The PDK used here is IHP SG13G2 with a modified .lib file: the timing, capacitance and power values were changed, while the .lef, .gds and wire RC files are unchanged. All results below are for the modified .lib, and differ from what the original PDK gives.

### src/rtl/video_types.sv
// Shared video-subsystem types: register addresses, OAM sizing and the OAM DMA state encoding.
package video_types;

  localparam logic [15:0] OAM_DMA_ADDR = 16'hFF46;
  localparam int          OAM_SIZE     = 160;

  typedef enum logic [2:0] {
    IDLE  = 3'd0,
    START = 3'd1,
    RD    = 3'd2,
    CAP   = 3'd3,
    WR    = 3'd4,
    DONE  = 3'd5
  } DmaState;

  // Echo RAM pages E0-FF alias WRAM C0-DF.
  function automatic logic [7:0] echo_remap(input logic [7:0] page);
    return (page >= 8'hE0) ? page - 8'h20 : page;
  endfunction

endpackage

### src/rtl/oam_dma.sv
// OAM DMA engine: a write to FF46 copies XFER_LEN bytes from {src,8'h00} into OAM at DEST_BASE.
// Build option OAM_DMA_ECHO_REMAP_EN redirects echo-RAM source pages to WRAM.
module oam_dma
  import video_types::*;
#(
  parameter int          XFER_LEN  = OAM_SIZE,
  parameter logic [15:0] DEST_BASE = 16'hFE00
) (
  input  logic        clk,
  input  logic        reset_n,
  input  logic        reg_wr,
  input  logic [7:0]  reg_wdata,
  output logic [7:0]  reg_rdata,
  output logic        m_req,
  input  logic        m_gnt,
  output logic [15:0] m_addr,
  output logic        m_rd,
  output logic        m_wr,
  output logic [7:0]  m_wdata,
  input  logic [7:0]  m_rdata,
  output logic        dma_active,
  output logic        dma_done,
  output logic [2:0]  dbg_state
);

  DmaState    state_q, state_d;
  logic [7:0] src_q;
  logic [7:0] idx_q;
  logic [7:0] data_q;
  logic [7:0] src_eff;
  logic       last_byte;

`ifdef OAM_DMA_ECHO_REMAP_EN
  assign src_eff = echo_remap(src_q);
`else
  assign src_eff = src_q;
`endif

  assign last_byte = (idx_q == 8'(XFER_LEN - 1));
  assign reg_rdata = src_q;
  assign dbg_state = state_q;

  always_ff @(posedge clk or negedge reset_n) begin
    if (!reset_n) begin
      state_q <= IDLE;
      src_q   <= 8'h00;
      idx_q   <= 8'h00;
      data_q  <= 8'h00;
    end else begin
      state_q <= state_d;
      if (reg_wr)
        src_q <= reg_wdata;
      if (state_q == START)
        idx_q <= 8'h00;
      else if (state_q == WR && m_gnt)
        idx_q <= idx_q + 8'd1;
      // Read data returns the cycle after the accepted read, which is always CAP.
      if (state_q == CAP)
        data_q <= m_rdata;
    end
  end

  always_comb begin
    state_d = state_q;
    case (state_q)
      IDLE:    state_d = IDLE;
      START:   state_d = RD;
      RD:      if (m_gnt) state_d = CAP;
      CAP:     state_d = WR;
      WR:      if (m_gnt) state_d = last_byte ? DONE : RD;
      DONE:    state_d = IDLE;
      default: state_d = IDLE;
    endcase
    // A new FF46 write restarts the copy and suppresses a pending completion.
    if (reg_wr)
      state_d = START;
  end

  // Bus handshake: m_req holds while a byte is in flight; a read or write takes
  // effect only in a cycle with m_gnt=1, and m_rd/m_wr are asserted exactly then.
  // Address and write data are driven only alongside their strobe, otherwise 0.
  always_comb begin
    m_req      = 1'b0;
    m_rd       = 1'b0;
    m_wr       = 1'b0;
    m_addr     = 16'h0000;
    m_wdata    = 8'h00;
    dma_active = 1'b0;
    dma_done   = 1'b0;
    case (state_q)
      START: dma_active = 1'b1;
      RD: begin
        m_req      = 1'b1;
        dma_active = 1'b1;
        m_rd       = m_gnt;
        if (m_gnt)
          m_addr = {src_eff, idx_q};
      end
      CAP: begin
        m_req      = 1'b1;
        dma_active = 1'b1;
      end
      WR: begin
        m_req      = 1'b1;
        dma_active = 1'b1;
        m_wr       = m_gnt;
        if (m_gnt) begin
          m_addr  = DEST_BASE + 16'(idx_q);
          m_wdata = data_q;
        end
      end
      DONE:    dma_done = 1'b1;
      default: ;
    endcase
  end

endmodule
### config.mk
export PLATFORM = ihp-sg13g2
export DESIGN_NAME = oam_dma
export DESIGN_NICKNAME = d
export VERILOG_FILES = /design/src/rtl/video_types.sv /design/src/rtl/oam_dma.sv
export SDC_FILE = /design/constraint.sdc
export NUM_CORES = 1
export LEC_CHECK = 0
export BUFFER_PORTS_ARGS = -buffer_cell sg13g2_buf_2
export CAP_MARGIN = 25
export CORE_ASPECT_RATIO = 0.9
export CORE_MARGIN = 20
export CORE_UTILIZATION = 47
export DETAILED_ROUTE_END_ITERATION = 6
export GPL_ROUTABILITY_DRIVEN = 0
export LIB_FILES = /design/modified/sg13g2_stdcell_typ_1p20V_25C.lib
export PLACE_DENSITY = 0.77
export SETUP_SLACK_MARGIN = 0.2
export SLEW_MARGIN = 20
export SYNTH_ARGS = -nofsm -noshare
export SYNTH_HDL_FRONTEND = slang
export SYNTH_SLANG_ARGS = --single-unit
### constraint.sdc
create_clock -name clk -period 1.7 [get_ports clk]
set_clock_uncertainty 0.1 [all_clocks]
set_input_delay 0 -clock clk [delete_from_list [all_inputs] [get_ports clk]]
set_output_delay 0 -clock clk [all_outputs]
set_load 0.05 [all_outputs]
### ihp-sg13g2_excerpts/config.mk
# Excerpt of ihp-sg13g2/config.mk
# A value set with ?= is a default, which the design's own settings replace.
export DONT_USE_CELLS += \
sg13g2_lgcp_1 \
sg13g2_sighold \
sg13g2_slgcp_1 \
sg13g2_dfrbp_2
export CORE_MARGIN ?= 17.5
export PLACE_DENSITY ?= 0.65
export MIN_ROUTING_LAYER    ?= Metal2
export MAX_ROUTING_LAYER    ?= Metal5
### ihp-sg13g2_excerpts/tech.lef
# Excerpt of ihp-sg13g2/lef/sg13g2_tech.lef
LAYER Metal2
  TYPE ROUTING ;
  DIRECTION VERTICAL ;
  PITCH 0.48 ;
  WIDTH 0.20 ;
END Metal2
LAYER Metal3
  TYPE ROUTING ;
  DIRECTION HORIZONTAL ;
  PITCH 0.42 ;
  WIDTH 0.20 ;
END Metal3
LAYER Metal4
  TYPE ROUTING ;
  DIRECTION VERTICAL ;
  PITCH 0.48 ;
  WIDTH 0.20 ;
END Metal4
LAYER Metal5
  TYPE ROUTING ;
  DIRECTION HORIZONTAL ;
  PITCH 0.42 ;
  WIDTH 0.20 ;
END Metal5
# Excerpt of ihp-sg13g2/lef/sg13g2_stdcell.lef
SITE CoreSite
  CLASS CORE ;
  SIZE 0.48 BY 3.78 ;
END CoreSite
### ihp-sg13g2_excerpts/setRC.tcl
# Excerpt of ihp-sg13g2/setRC.tcl
# Resistance in kohm and capacitance in pF, per um of wire. Final timing uses extracted values instead.
set_layer_rc -layer Metal2 -resistance 2.53519E-03 -capacitance 1.69121E-04
set_layer_rc -layer Metal3 -resistance 1.54329E-03 -capacitance 1.82832E-04
set_layer_rc -layer Metal4 -resistance 6.31424E-04 -capacitance 1.66454E-04
set_layer_rc -layer Metal5 -resistance 6.84051E-04 -capacitance 8.57431E-05
set_wire_rc -signal -resistance 2.07259E-03 -capacitance 1.73072E-04
set_wire_rc -clock -resistance 2.48603E-03 -capacitance 1.44812E-04
### ihp-sg13g2_excerpts/modified/cells.lib
/* modified .lib: these are not the original PDK's values */
/* Excerpt of the modified library that the flow read. Cells: for some kinds of gate, the type with
   the most total area after synthesis of run 1. Some cells of the worst setup path after synthesis
   of run 1 are included. Some of that path's arcs have their delay table, with only the index
   points near the path's slews and loads. Where several tables fit an arc's edges, the slowest sets
   its delay; tables that set no delay on this path are left out. Further tables are examples, with
   their first few index points only. Other cells, attributes and tables are omitted. */
/* /design/modified/sg13g2_stdcell_typ_1p20V_25C.lib (modified) */
library (sg13g2_stdcell_typ_1p20V_25C) {
  delay_model : table_lookup;
  capacitive_load_unit (1,pf);
  leakage_power_unit : "1pW";
  time_unit : "1ns";
  voltage_unit : "1V";
  input_threshold_pct_fall : 50;
  input_threshold_pct_rise : 50;
  nom_voltage : 1.2;
  output_threshold_pct_fall : 50;
  output_threshold_pct_rise : 50;
  slew_lower_threshold_pct_fall : 20;
  slew_lower_threshold_pct_rise : 20;
  slew_upper_threshold_pct_fall : 80;
  slew_upper_threshold_pct_rise : 80;
  power_lut_template (POWER_7x7ds1) {
    variable_1 : input_transition_time;
    variable_2 : total_output_net_capacitance;
  }
  lu_table_template (TIMING_DELAY_7x7ds1) {
    variable_1 : input_net_transition;
    variable_2 : total_output_net_capacitance;
  }
  power_lut_template (passive_POWER_7x1ds1) {
    variable_1 : input_transition_time;
  }
  cell (sg13g2_a21o_1) {
    area : 12.7008;
    cell_leakage_power : 156.713;
    pin (X) {
      direction : "output";
      function : "((A1*A2)+B1)";
      timing () {
        related_pin : "A2";
        timing_sense : positive_unate;
        timing_type : combinational;
        when : "!B1";
        cell_rise (TIMING_DELAY_7x7ds1) {
          index_1 ("0.174, 0.3294, 0.6408, 1.263");
          index_2 ("0.039, 0.0648");
          values ( \
            "0.351223, 0.449238", \
            "0.403668, 0.501568", \
            "0.483596, 0.581184", \
            "0.597483, 0.694763" \
          );
        }
      }
    }
    pin (A1) {
      direction : "input";
      capacitance : 0.00274476;
      rise_capacitance : 0.00273708;
      fall_capacitance : 0.00275244;
    }
    pin (A2) {
      direction : "input";
      capacitance : 0.00283541;
      rise_capacitance : 0.0028799;
      fall_capacitance : 0.00279091;
    }
    pin (B1) {
      direction : "input";
      capacitance : 0.00265795;
      rise_capacitance : 0.00272292;
      fall_capacitance : 0.00259298;
    }
  }
  cell (sg13g2_and2_1) {
    area : 9.072;
    cell_leakage_power : 156.875;
    pin (X) {
      direction : "output";
      function : "(A*B)";
      timing () {
        related_pin : "A";
        timing_sense : positive_unate;
        timing_type : combinational;
        cell_rise (TIMING_DELAY_7x7ds1) {
          index_1 ("0.0186, 0.0966, 0.174");
          index_2 ("0.001, 0.0234");
          values ( \
            "0.0623196, 0.126977", \
            "0.092578, 0.15815", \
            "0.112434, 0.178783" \
          );
        }
      }
      internal_power () {
        related_pin : "B";
        rise_power (POWER_7x7ds1) {
          index_1 ("0.0186, 0.0966, 0.174");
          index_2 ("0.001, 0.0234");
          values ( \
            "0.00905876, 0.00952533", \
            "0.00877296, 0.00919062", \
            "0.0087209, 0.00906905" \
          );
        }
      }
    }
    pin (A) {
      direction : "input";
      capacitance : 0.00261884;
      rise_capacitance : 0.0026207;
      fall_capacitance : 0.00261696;
    }
    pin (B) {
      direction : "input";
      capacitance : 0.0026122;
      rise_capacitance : 0.00266718;
      fall_capacitance : 0.00255722;
    }
  }
  cell (sg13g2_buf_8) {
    area : 23.5872;
    cell_leakage_power : 935.132;
    pin (X) {
      direction : "output";
      function : "A";
      timing () {
        related_pin : "A";
        timing_sense : positive_unate;
        timing_type : combinational;
        cell_rise (TIMING_DELAY_7x7ds1) {
          index_1 ("0.0186, 0.0966, 0.174");
          index_2 ("0.001, 0.1872, 0.312");
          values ( \
            "0.0743076, 0.171186, 0.229529", \
            "0.124592, 0.223034, 0.281179", \
            "0.157307, 0.25836, 0.31638" \
          );
        }
      }
    }
    pin (A) {
      direction : "input";
      capacitance : 0.0106216;
      rise_capacitance : 0.010799;
      fall_capacitance : 0.0104442;
    }
  }
  cell (sg13g2_dfrbpq_1) {
    area : 48.9888;
    cell_leakage_power : 602.409;
    pin (Q) {
      direction : "output";
      function : "IQ";
      timing () {
        related_pin : "CLK";
        timing_sense : non_unate;
        timing_type : rising_edge;
        cell_rise (TIMING_DELAY_7x7ds1) {
          index_1 ("0.0186, 0.0966");
          index_2 ("0.0648, 0.108, 0.18");
          values ( \
            "0.565727, 0.766557, 1.10117", \
            "0.629405, 0.830369, 1.1652" \
          );
        }
      }
    }
    pin (CLK) {
      direction : "input";
      capacitance : 0.00368367;
      rise_capacitance : 0.00394924;
      fall_capacitance : 0.00337385;
      internal_power () {
        rise_power (passive_POWER_7x1ds1) {
          index_1 ("0.0186, 0.0966");
          values ( \
            "0.0141399, 0.0136454" \
          );
        }
      }
    }
    pin (D) {
      direction : "input";
      capacitance : 0.00188809;
      rise_capacitance : 0.00187467;
      fall_capacitance : 0.00190153;
    }
    pin (RESET_B) {
      direction : "input";
      capacitance : 0.00676526;
      rise_capacitance : 0.00677846;
      fall_capacitance : 0.00675425;
    }
    ff (IQ,IQN) {
      clear : "RESET_B'";
      clocked_on : "CLK";
      next_state : "D";
    }
  }
  cell (sg13g2_inv_1) {
    area : 5.4432;
    cell_leakage_power : 47.2524;
    pin (Y) {
      direction : "output";
      function : "!(A)";
      timing () {
        related_pin : "A";
        timing_sense : negative_unate;
        timing_type : combinational;
        cell_rise (TIMING_DELAY_7x7ds1) {
          index_1 ("0.0186, 0.0966");
          index_2 ("0.001, 0.0234");
          values ( \
            "0.0306414, 0.126496", \
            "0.0593518, 0.189795" \
          );
        }
      }
    }
    pin (A) {
      direction : "input";
      capacitance : 0.00286745;
      rise_capacitance : 0.0029192;
      fall_capacitance : 0.00281571;
    }
  }
  cell (sg13g2_mux2_1) {
    area : 18.144;
    cell_leakage_power : 270.973;
    pin (X) {
      direction : "output";
      function : "(!S*A0)+(S*A1)";
      timing () {
        related_pin : "A0";
        timing_sense : positive_unate;
        timing_type : combinational;
        cell_rise (TIMING_DELAY_7x7ds1) {
          index_1 ("0.0186, 0.0966");
          index_2 ("0.001, 0.0234");
          values ( \
            "0.0832059, 0.157582", \
            "0.120608, 0.195335" \
          );
        }
      }
      internal_power () {
        related_pin : "S";
        rise_power (POWER_7x7ds1) {
          index_1 ("0.0186, 0.0966, 0.174");
          index_2 ("0.001, 0.0234, 0.039");
          values ( \
            "0.00825986, 0.00860621, 0.00863123", \
            "0.00817674, 0.00850552, 0.00855867", \
            "0.00814835, 0.0084127, 0.00846876" \
          );
        }
      }
    }
    pin (A0) {
      direction : "input";
      capacitance : 0.00300299;
      rise_capacitance : 0.00304885;
      fall_capacitance : 0.00295713;
    }
    pin (A1) {
      direction : "input";
      capacitance : 0.00311538;
      rise_capacitance : 0.00316105;
      fall_capacitance : 0.00306971;
    }
    pin (S) {
      direction : "input";
      capacitance : 0.00545433;
      rise_capacitance : 0.00550432;
      fall_capacitance : 0.00540435;
    }
  }
  cell (sg13g2_nand2b_1) {
    area : 9.072;
    pin (Y) {
      direction : "output";
      function : "!(!A_N*B)";
      timing () {
        related_pin : "B";
        timing_sense : negative_unate;
        timing_type : combinational;
        cell_fall (TIMING_DELAY_7x7ds1) {
          index_1 ("0.3294, 0.6408, 1.263");
          index_2 ("0.001, 0.0234, 0.039");
          values ( \
            "0.108109, 0.287235, 0.375166", \
            "0.136706, 0.378647, 0.486889", \
            "0.177203, 0.514517, 0.655981" \
          );
        }
      }
    }
    pin (A_N) {
      direction : "input";
      capacitance : 0.00239913;
      rise_capacitance : 0.00243115;
      fall_capacitance : 0.00236712;
    }
    pin (B) {
      direction : "input";
      capacitance : 0.00323715;
      rise_capacitance : 0.00336377;
      fall_capacitance : 0.00311053;
    }
  }
  cell (sg13g2_nand4_1) {
    area : 10.8864;
    cell_leakage_power : 88.8246;
    pin (Y) {
      direction : "output";
      function : "!(A*B*C*D)";
    }
    pin (A) {
      direction : "input";
      capacitance : 0.003072;
      rise_capacitance : 0.00310564;
      fall_capacitance : 0.00303835;
    }
    pin (B) {
      direction : "input";
      capacitance : 0.00322106;
      rise_capacitance : 0.00332447;
      fall_capacitance : 0.00311765;
    }
    pin (C) {
      direction : "input";
      capacitance : 0.0032411;
      rise_capacitance : 0.00335811;
      fall_capacitance : 0.0031241;
    }
    pin (D) {
      direction : "input";
      capacitance : 0.00320929;
      rise_capacitance : 0.00333976;
      fall_capacitance : 0.00307884;
    }
  }
  cell (sg13g2_nor2_1) {
    area : 7.2576;
    cell_leakage_power : 57.2172;
    pin (Y) {
      direction : "output";
      function : "!(A+B)";
    }
    pin (A) {
      direction : "input";
      capacitance : 0.003588;
      rise_capacitance : 0.00355437;
      fall_capacitance : 0.00362163;
    }
    pin (B) {
      direction : "input";
      capacitance : 0.00344449;
      rise_capacitance : 0.00353147;
      fall_capacitance : 0.0033575;
    }
  }
  cell (sg13g2_nor2_2) {
    area : 10.8864;
    pin (Y) {
      direction : "output";
      function : "!(A+B)";
      timing () {
        related_pin : "B";
        timing_sense : negative_unate;
        timing_type : combinational;
        cell_rise (TIMING_DELAY_7x7ds1) {
          index_1 ("0.174, 0.3294, 0.6408");
          index_2 ("0.0648, 0.108");
          values ( \
            "0.347771, 0.498438", \
            "0.425125, 0.583708", \
            "0.548228, 0.734629" \
          );
        }
      }
    }
    pin (A) {
      direction : "input";
      capacitance : 0.00684792;
      rise_capacitance : 0.00679397;
      fall_capacitance : 0.00690187;
    }
    pin (B) {
      direction : "input";
      capacitance : 0.0066131;
      rise_capacitance : 0.00678632;
      fall_capacitance : 0.00643986;
    }
  }
  cell (sg13g2_o21ai_1) {
    area : 9.072;
    cell_leakage_power : 181.095;
    pin (Y) {
      direction : "output";
      function : "!((A1+A2)*B1)";
      timing () {
        related_pin : "A1";
        timing_sense : negative_unate;
        timing_type : combinational;
        cell_rise (TIMING_DELAY_7x7ds1) {
          index_1 ("0.0186, 0.0966, 0.174");
          index_2 ("0.001, 0.0234");
          values ( \
            "0.114299, 0.382402", \
            "0.163046, 0.437815", \
            "0.194742, 0.485238" \
          );
        }
      }
    }
    pin (A1) {
      direction : "input";
      capacitance : 0.0032704;
      rise_capacitance : 0.00336025;
      fall_capacitance : 0.00318055;
    }
    pin (A2) {
      direction : "input";
      capacitance : 0.00324038;
      rise_capacitance : 0.00342171;
      fall_capacitance : 0.00305905;
    }
    pin (B1) {
      direction : "input";
      capacitance : 0.00311334;
      rise_capacitance : 0.00320063;
      fall_capacitance : 0.00302605;
    }
  }
  cell (sg13g2_or3_1) {
    area : 12.7008;
    cell_leakage_power : 106.073;
    pin (X) {
      direction : "output";
      function : "(A+B+C)";
      timing () {
        related_pin : "A";
        timing_sense : positive_unate;
        timing_type : combinational;
        cell_rise (TIMING_DELAY_7x7ds1) {
          index_1 ("0.0186, 0.0966");
          index_2 ("0.001, 0.0234");
          values ( \
            "0.0639108, 0.130875", \
            "0.104388, 0.171742" \
          );
        }
      }
    }
    pin (A) {
      direction : "input";
      capacitance : 0.00311308;
      rise_capacitance : 0.00312577;
      fall_capacitance : 0.00310039;
    }
    pin (B) {
      direction : "input";
      capacitance : 0.00303316;
      rise_capacitance : 0.00307726;
      fall_capacitance : 0.00298906;
    }
    pin (C) {
      direction : "input";
      capacitance : 0.0028837;
      rise_capacitance : 0.00299927;
      fall_capacitance : 0.00276814;
    }
  }
  cell (sg13g2_xnor2_1) {
    area : 14.5152;
    cell_leakage_power : 233.72;
    pin (Y) {
      direction : "output";
      function : "!(A^B)";
      timing () {
        related_pin : "A";
        timing_sense : non_unate;
        timing_type : combinational;
        cell_rise (TIMING_DELAY_7x7ds1) {
          index_1 ("0.0186, 0.0966, 0.174");
          index_2 ("0.001, 0.0234");
          values ( \
            "0.0516763, 0.177094", \
            "0.0778409, 0.207654", \
            "0.0940948, 0.234049" \
          );
        }
      }
    }
    pin (A) {
      direction : "input";
      capacitance : 0.00562179;
      rise_capacitance : 0.00565498;
      fall_capacitance : 0.0055886;
    }
    pin (B) {
      direction : "input";
      capacitance : 0.00508831;
      rise_capacitance : 0.00510961;
      fall_capacitance : 0.00506701;
    }
  }
}
The following results are with the modified .lib, not the original.
# Word level (Yosys, flattened, before mapping)
# Index checks and enable logic that the tools add are counted.
# totals
latch_bits,0
ram_bits,0
memories,0
romBits,0
reg_bits,27
# classes
mux,17
div,0
reduce_logical,5
n_shift,0
eq_ne,8
n_mul,0
addsub,2
order_cmp,0
n_bitwise,0
# ops
op,count
$mux 16,2
$mux 8,4
$pmux 16 s2,1
$mux 3,4
$pmux 3 s4,1
$add 10x9->11 const A,1
$add 8x1->8 const B,1
$eq 8x8->1 const B,1
$eq 3x2->1 const B,2
$eq 3x3->1 const B,2
$ne 3x3->1 const B,2
$mux 1,5
$reduce_or 4->1,1
$eq 3x1->1 const B,1
$reduce_or 3->1,1
$reduce_and 2->1,1
$reduce_bool 2->1,1
$logic_and 1x1->1,1

# Depth between registers and ports, before layout
# Gate-level depths: netlist of run 1.
# depth
word_depth,5
ltp_mapped,5
ltp_nobuf,4

# Worst setup path after synthesis of run 1
# Ideal clock, no wire load.
# synth_path
kind,register -> output
start,"register state_q[1], in the netlist dbg_state[1]"
end,output m_addr[10]
arrival_ps,1785
t_required_ps,1600
stages_incl_launch_ff,4
setup_slack_ps,-185
path_cell_list,dfrbpq_1 -> nand2b_1 -> nor2_2 -> a21o_1
# synth_between
elab_chain_cells,2
elab_cells_between_ends,3
classes_between,eq/ne: 2; mux: 1
# synth_lines
element,line_no,text
start: declaration,oam_dma.sv:26,"DmaState state_q, state_d;"
start signal: assignment,oam_dma.sv:50,state_q <= state_d;
$eq 3x3->1 or $eq 3x2->1 (tied branches),oam_dma.sv:90,case (state_q)
$pmux 16 s2 (*),oam_dma.sv:90,
end: declaration,oam_dma.sv:16,"output logic [15:0] m_addr,"
# Mark *: on every way between the ends. The rest lies on a longest branch, timed or not.

# Worst setup path after layout of run 1
# layout_path
start,"register state_q[2], in the netlist dbg_state[2]"
end,output m_addr[1]
# Same word-level chain as after synthesis.

# Use of the excerpt's cells after synthesis of run 1
# synth_cell_usage
cell_type,count,area_um2
dfrbpq_1,27,1322.7
mux2_1,16,290.3
and2_1,20,181.4
a21o_1,7,88.9
xnor2_1,5,72.6
nor2_1,8,58.1
o21ai_1,5,45.4
nand4_1,4,43.5
buf_8,1,23.6
nor2_2,2,21.8
nand2b_1,2,18.1
or3_1,1,12.7
inv_1,2,10.9
types not in the excerpt (16),29,317.5
total,129,2507.5

# Worst setup path after synthesis of run 1, arc by arc
# Ideal clock, no wire load.
# synth_path_start
kind,register -> output
launch_clk_at_ns,0.0000
# synth_path_arcs
cell_type,arc,edges,in_slew_ns,load_pF,arc_delay_ns
dfrbpq_1,CLK -> Q,rise -> rise,0.0000,0.0729,0.5884
nand2b_1,B -> Y,rise -> fall,0.5068,0.0211,0.3173
nor2_2,B -> Y,fall -> rise,0.2271,0.0759,0.4136
a21o_1,A2 -> X,rise -> rise,0.4093,0.0500,0.4659
# synth_path_end
arrival_ns,1.7852
t_required_ns,1.6000
setup_slack_ns,-0.1852

The following results are with the modified .lib, not the original.
==> summary.txt, run 1 <==
status: finished with violations
failing checks: negative setup slack
Max transition margin: 0.836
Max Fclk: 0.579 GHz
Final Hold Violating Endpoints: 0
worst r2r src: dbg_state[2]
maximum fanout along the worst path: 8
CTS tree: done
most frequent cells after synthesis: 27 x dfrbpq_1, 20 x and2_1, 16 x mux2_1
synth top area cells: dfrbpq_1 53%, mux2_1 12%, and2_1 7.2%, a21o_1 3.5%, xnor2_1 2.9%
DRT iter0 DRCs: 121
Root Driver: buf_4
htree depth: 2
total length of routed wires: 8110 um
Multi-input gate area: 1180 um2
complex-gate fraction of the synthesized area: 0.0702
vias in the first global route: 1,473
crit path setup slack, layout: -0.0276 ns
Fill cells: 147
simple-gate share of the synthesized area: 0.216
Power Total: 1.78 mW
Clock Latency Late Sink: 0.28 ns
net count reported at finish: 267
Cell Pwr Density: 416 nW/um2
antenna violations before repair: 0
leakage power: 111 nW
worst r2r path cells: 4
# rows: 17
synthesized instance count: 129
drc violations: 0
core box area: 4940 um2
Via Count: 1,533
Slew @ Worst Pin: 0.412 ns
mux share of post-synthesis cell area: 0.116
Starting Density: 0.508
min Tclk post-route: 1.73 ns
First-pass DRT Iterations: 4
Synthesized Nets: 149
fraction of layout cells with a size suffix above 1: 0.440
largest net degree at the start of global routing: 9
Netlist Area Pre-Place: 2510 um2
maximum capacitance violations: 0
area share of the largest cell type after synthesis: 0.527
dpl cells: 196
first-pass GRT wire length: 10,400 um
most common flop cell mapped by yosys: dfrbpq_1
GRT overflow: 0
hold crit path type: input pin to async pin
Cell Count, Final, Fillers Out: 248
Tcrit/Tclk final: 1.02
max-fanout violation count: 0
most frequent cell after synthesis: dfrbpq_1
syn avg cell area: 19.4 um2
synth warn: 1
Area after DPL: 3100 um2
number of distinct library cells after synthesis: 29
Die Span Y: 109 um
largest family of logic cells by synthesized area: simple AND/OR/NAND/NOR gates
CTS sink count: 27
CP Capture Type: primary output
Final Core Density: 0.867
Area Growth Syn to Fin: 70.7%
Routed Antenna Nets: 0
flops & latches, synth: 27
Longest Clk Path Bufs: 2
final instance area: 4280 um2
# IOs: 60
vias per cell: 6.18
Sequential Area: 1330 um2
well tap count: 0
clock-pin transition on the worst setup and hold timing paths: 0.08 ns
R2R setup slack: -0.02 ns
CP Class: flip-flop to primary output
sequential fraction of the synthesis area: 0.527
CTS buffer count: 5
Worst EP arrival: 1.63 ns
RSZ-0062 raised after global routing: yes
die width: 117 um
Overall Global Routing Usage: 0.0727
final setup fails: 8
Setup TNS: -0.0762 ns
largest area contributor in the netlist: dfrbpq_1
XOR/XNOR share of the synthesized area: 0.0405
R2R Path End: idx_q[5]
Critical Path RT: 1.60 ns
Startpoint Class: flip-flop
Fin Hold WS: 0.0703 ns
IO buf count: 59
Max Slew Vio Count: 0
maximum ir drop on the vdd rail: 0.00309 V
hpwl dp: 4440 um
Placement Setup Slack: 0.139 ns
diode count: 0
Routed WL per cell: 32.7 um
die area: 12,800 um2
flip-flops by register name, summed over array words and instances, names as in the netlist:
register	count
data_q	8
idx_q	8
dbg_state	3
reg_rdata	8
power by group:
group	internal [mW]	switching [mW]
clock network	0.0961	0.170
logic	0.114	0.149
registers	1.21	0.0375
total	1.42	0.356
cell families (layout without fill, tap and decap cells):
family / Yosys count / count (layout)
AND/OR/NAND/NOR: 56 / 56
flip-flops: 27 / 27
XOR/XNOR: 7 / 7
AO/OA/AOI/OAI: 16 / 16
buffers and inverters: 7 / 126
multiplexers: 16 / 16
cell usage in the layout (no fill, tap or decap), types with 5 or more instances in the layout:
master | synthesis | final
a21o_2 | 0 | 7
o21ai_1 | 5 | 5
and2_1 | 20 | 17
xnor2_1 | 5 | 5
buf_8 | 1 | 29
mux2_1 | 16 | 16
buf_1 | 1 | 21
dfrbpq_1 | 27 | 23
buf_4 | 1 | 10
nor2_1 | 8 | 7
dlygate4sd3_1 | 0 | 21
buf_2 | 1 | 41
routing by layer:
layer | track usage | vias up | wire length [um]
Metal2 | 0.202 | 752 | 4650
Metal5 | 0 | - | 0
Metal4 | 0.00110 | 0 | 325
Metal1 | - | 706 | -
Metal3 | 0.101 | 75 | 3140
worst max path at each step:
stage / cells past startpoint / slack, ns / end / startpoint
after floorplan: 3 / 0.12 / m_addr[10] / dbg_state[1]
after CTS: 5 / 0.12 / m_addr[9] / dbg_state[1]
after detailed placement: 4 / 0.14 / data_q[6] / dbg_state[0]
after global routing: 4 / -0.11 / idx_q[5] / dbg_state[2]
final: 5 / -0.03 / m_addr[1] / dbg_state[2]
after global placement: 4 / 0.19 / data_q[6] / dbg_state[0]
worst max-delay path: stages, from the launching register on:
cell and delay [ns]:
dfrbpq_2 0.39, nand2b_1 0.20, buf_2 0.20, a21oi_2 0.25
and2_1 0.17, buf_8 0.14
area by class of cell:
cell class,instances,share of cell area
multi-input cells,95,0.276
inverters,3,0.00678
repair buffers,115,0.384
flip-flops and latches,27,0.311
clock buffers,8,0.0225
what timing repair did:
| item | in CTS | in global routing |
|---|---|---|
| hold buffers | 21 | 0 |
| endpoints found under the hold margin | 19 | 0 |
| gates resized for setup | 55 | 30 |
| setup endpoints to repair | 43 | 45 |
| setup buffers | 15 | 8 |
| pin swaps | 12 | 19 |
Note: power is estimated with default switching activity, not from simulation.
==> run 2, diff against run 1 <==
BUFFER_PORTS_ARGS = unset   (was -buffer_cell sg13g2_buf_2)
CAP_MARGIN = unset   (was 25)
DONT_BUFFER_PORTS = 1   (was unset)
PLACE_DENSITY = 0.71   (was 0.77)
The following results are with the modified .lib, not the original.
==> summary.txt, run 2 (synthesis results as in run 1) <==
status: finished with violations
CTS buffer count: 5 (unchanged)
fraction of layout cells with a size suffix above 1: 0.370 (-0.0698)
drc violations: 0 (unchanged)
clock-pin transition on the worst setup and hold timing paths: 0.08 ns (about the same)
leakage power: 114 nW (+2.4%)
IO buf count: 0 (-100%)
CTS sink count: 27 (unchanged)
largest net degree at the start of global routing: 28 (+19)
Metal3 WL post-DR: 2540 um (-19%)
Cell Chain, Critical Path: nand2b_2 -> buf_8 -> buf_8 -> a21oi_2 -> o21ai_1 -> a21oi_1
GRT overflow: 0 (unchanged)
Power Total: 1.76 mW (-1.2%)
commonest non-fill, non-tap cell in the layout: dlygate4sd3_1
WP buf/inv: 2 (unchanged)
Overall Global Routing Usage: 0.0635 (-0.00918)
htree depth: 2 (unchanged)
die area: 12,800 um2 (unchanged)
Fin Hold WS: 0.0299 ns (-0.0404 ns)
hpwl dp: 3970 um (-11%)
Longest Clk Path Bufs: 2 (unchanged)
final setup fails: 0 (-8)
Area Growth Syn to Fin: 47.8%
DRT Metal2 WL: 3610 um (-22%)
first-pass GRT wire length: 8900 um (-14%)
maximum capacitance violations: 0 (unchanged)
Root Driver: buf_4
Metal2 usage in global routing: 0.176 (-0.0257)
Routed Metal4 length: 247 um (-24%)
core box area: 4940 um2 (unchanged)
vias in the first global route: 1,217 (-17%)
Clock Latency Late Sink: 0.29 ns (about the same)
die width: 117 um (unchanged)
Critical Path Most Common Cell: buf_8
RSZ-0062 raised after global routing: yes
# IOs: 60 (unchanged)
Final Core Density: 0.751 (-0.117)
Cell Pwr Density: 475 nW/um2 (+14%)
Starting Density: 0.508 (unchanged)
Max transition margin: 0.822 (-0.0133)
failing checks: max-fanout violations
Fill cells: 198 (+35%)
Via Count: 1,252 (-18%)
CP max stage cell: dfrbpq_2
maximum fanout along the worst path: 4 (-4)
Placement Setup Slack: 0.107 ns (-0.0322 ns)
Metal4 Use GR: 0 (-0.00110)
Startpoint Class: flip-flop
slowest stage delay, CP: 0.37 ns (-0.02 ns)
well tap count: 0 (unchanged)
Area after DPL: 2630 um2 (-15%)
most frequent cells in the layout: 27 x dlygate4sd3_1, 25 x buf_1, 20 x dfrbpq_1
Max Fclk: 0.605 GHz (+4.5%)
net count reported at finish: 230 (-14%)
vias per cell: 5.93 (-4.0%)
final instance area: 3710 um2 (-13%)
crit path setup slack, layout: 0.0471 ns (+0.0747 ns)
antenna violations before repair: 0 (unchanged)
crit-path leading delay family: compound AO/OA/AOI/OAI gates
global route hottest layer: Metal2
diode count: 0 (unchanged)
DRT iter0 DRCs: 62 (-49%)
Critical Path RT: 1.64 ns (+0.04 ns)
CP Class: flip-flop to flip-flop
First-pass DRT Iterations: 4 (unchanged)
Tcrit/Tclk final: 0.972 (-0.0440)
Final Hold Violating Endpoints: 0 (unchanged)
Routed Antenna Nets: 0 (unchanged)
max-fanout violation count: 1 (+1)
# rows: 17 (unchanged)
maximum ir drop on the vdd rail: 0.00522 V (+69%)
hold crit path type: input pin to flip-flop
Max Slew Vio Count: 0 (unchanged)
CP Capture Type: flip-flop
Die Span Y: 109 um (unchanged)
total length of routed wires: 6420 um (-21%)
Routed WL per cell: 30.4 um (-7.0%)
Worst EP arrival: 1.60 ns (-0.03 ns)
CTS tree: done
Slew @ Worst Pin: 0.445 ns (+0.0333 ns)
grt Metal3 use: 0.0893 (-0.0119)
min Tclk post-route: 1.65 ns (-0.0747 ns)
run 2: cell count changes in the layout (fill, tap and decap cells not counted), sizes merged:
cell	before	now
buf	102	59
dlygate4sd3	21	27
run 2: worst reg2reg max path: stages (launching register included):
cell and delay, ns:
dfrbpq_2 0.37, nand2b_2 0.21, buf_8 0.16, buf_8 0.10, a21oi_2 0.11, o21ai_1 0.19, a21oi_1 0.17
run 2: final timing paths:
path	from	end	slack [ns]	cells past startpoint
setup / recovery	dbg_state[1]	dbg_state[1]	0.05	6
hold / removal	m_gnt	idx_q[0]	0.03	5
setup reg to reg	dbg_state[1]	dbg_state[1]	0.05	6
hold reg to reg	data_q[1]	data_q[1]	0.41	1
max in group asynchronous	reset_n	idx_q[4]	0.90	2
min in group asynchronous	reset_n	reg_rdata[1]	0.55	2
run 2: final cells by class:
class,instances,area (um2),share of cell area
Multi-Input combinational cell,95,1200,0.324
Clock buffer,8,96.2,0.0260
Inverter,3,21.8,0.00588
Sequential cell,27,1340,0.360
Timing Repair Buffer,78,1050,0.284
run 2: per-stage QoR:
stage	cells	TNS (ns)
after floorplan	129	0
after global placement	146	0
after detailed placement	146	0
after CTS	201	0
after global routing	211	-0.0362
final	211	0
run 2: report_power, final:
| part | switching [mW] | total [mW] | internal (mW) |
|---|---|---|---|
| Clock | 0.167 | 0.263 | 0.0959 |
| Combinational | 0.136 | 0.248 | 0.112 |
| Sequential | 0.0334 | 1.25 | 1.22 |
| Total | 0.336 | 1.76 | 1.42 |
run 2: per-layer routing:
metal / vias to the layer above / part of all wire
Metal5: - / 0.0030
Metal4: 2 / 0.038
Metal2: 572 / 0.56
Metal3: 48 / 0.40
Metal1: 630 / -
run 2: repair_timing:
item,4_1_cts,5_1_grt
setup buffers,21,8
gates resized for setup,31,33
endpoints found under the hold margin,50,27
hold buffers,26,2
endpoints found under the setup margin,32,47
pin swaps,13,15
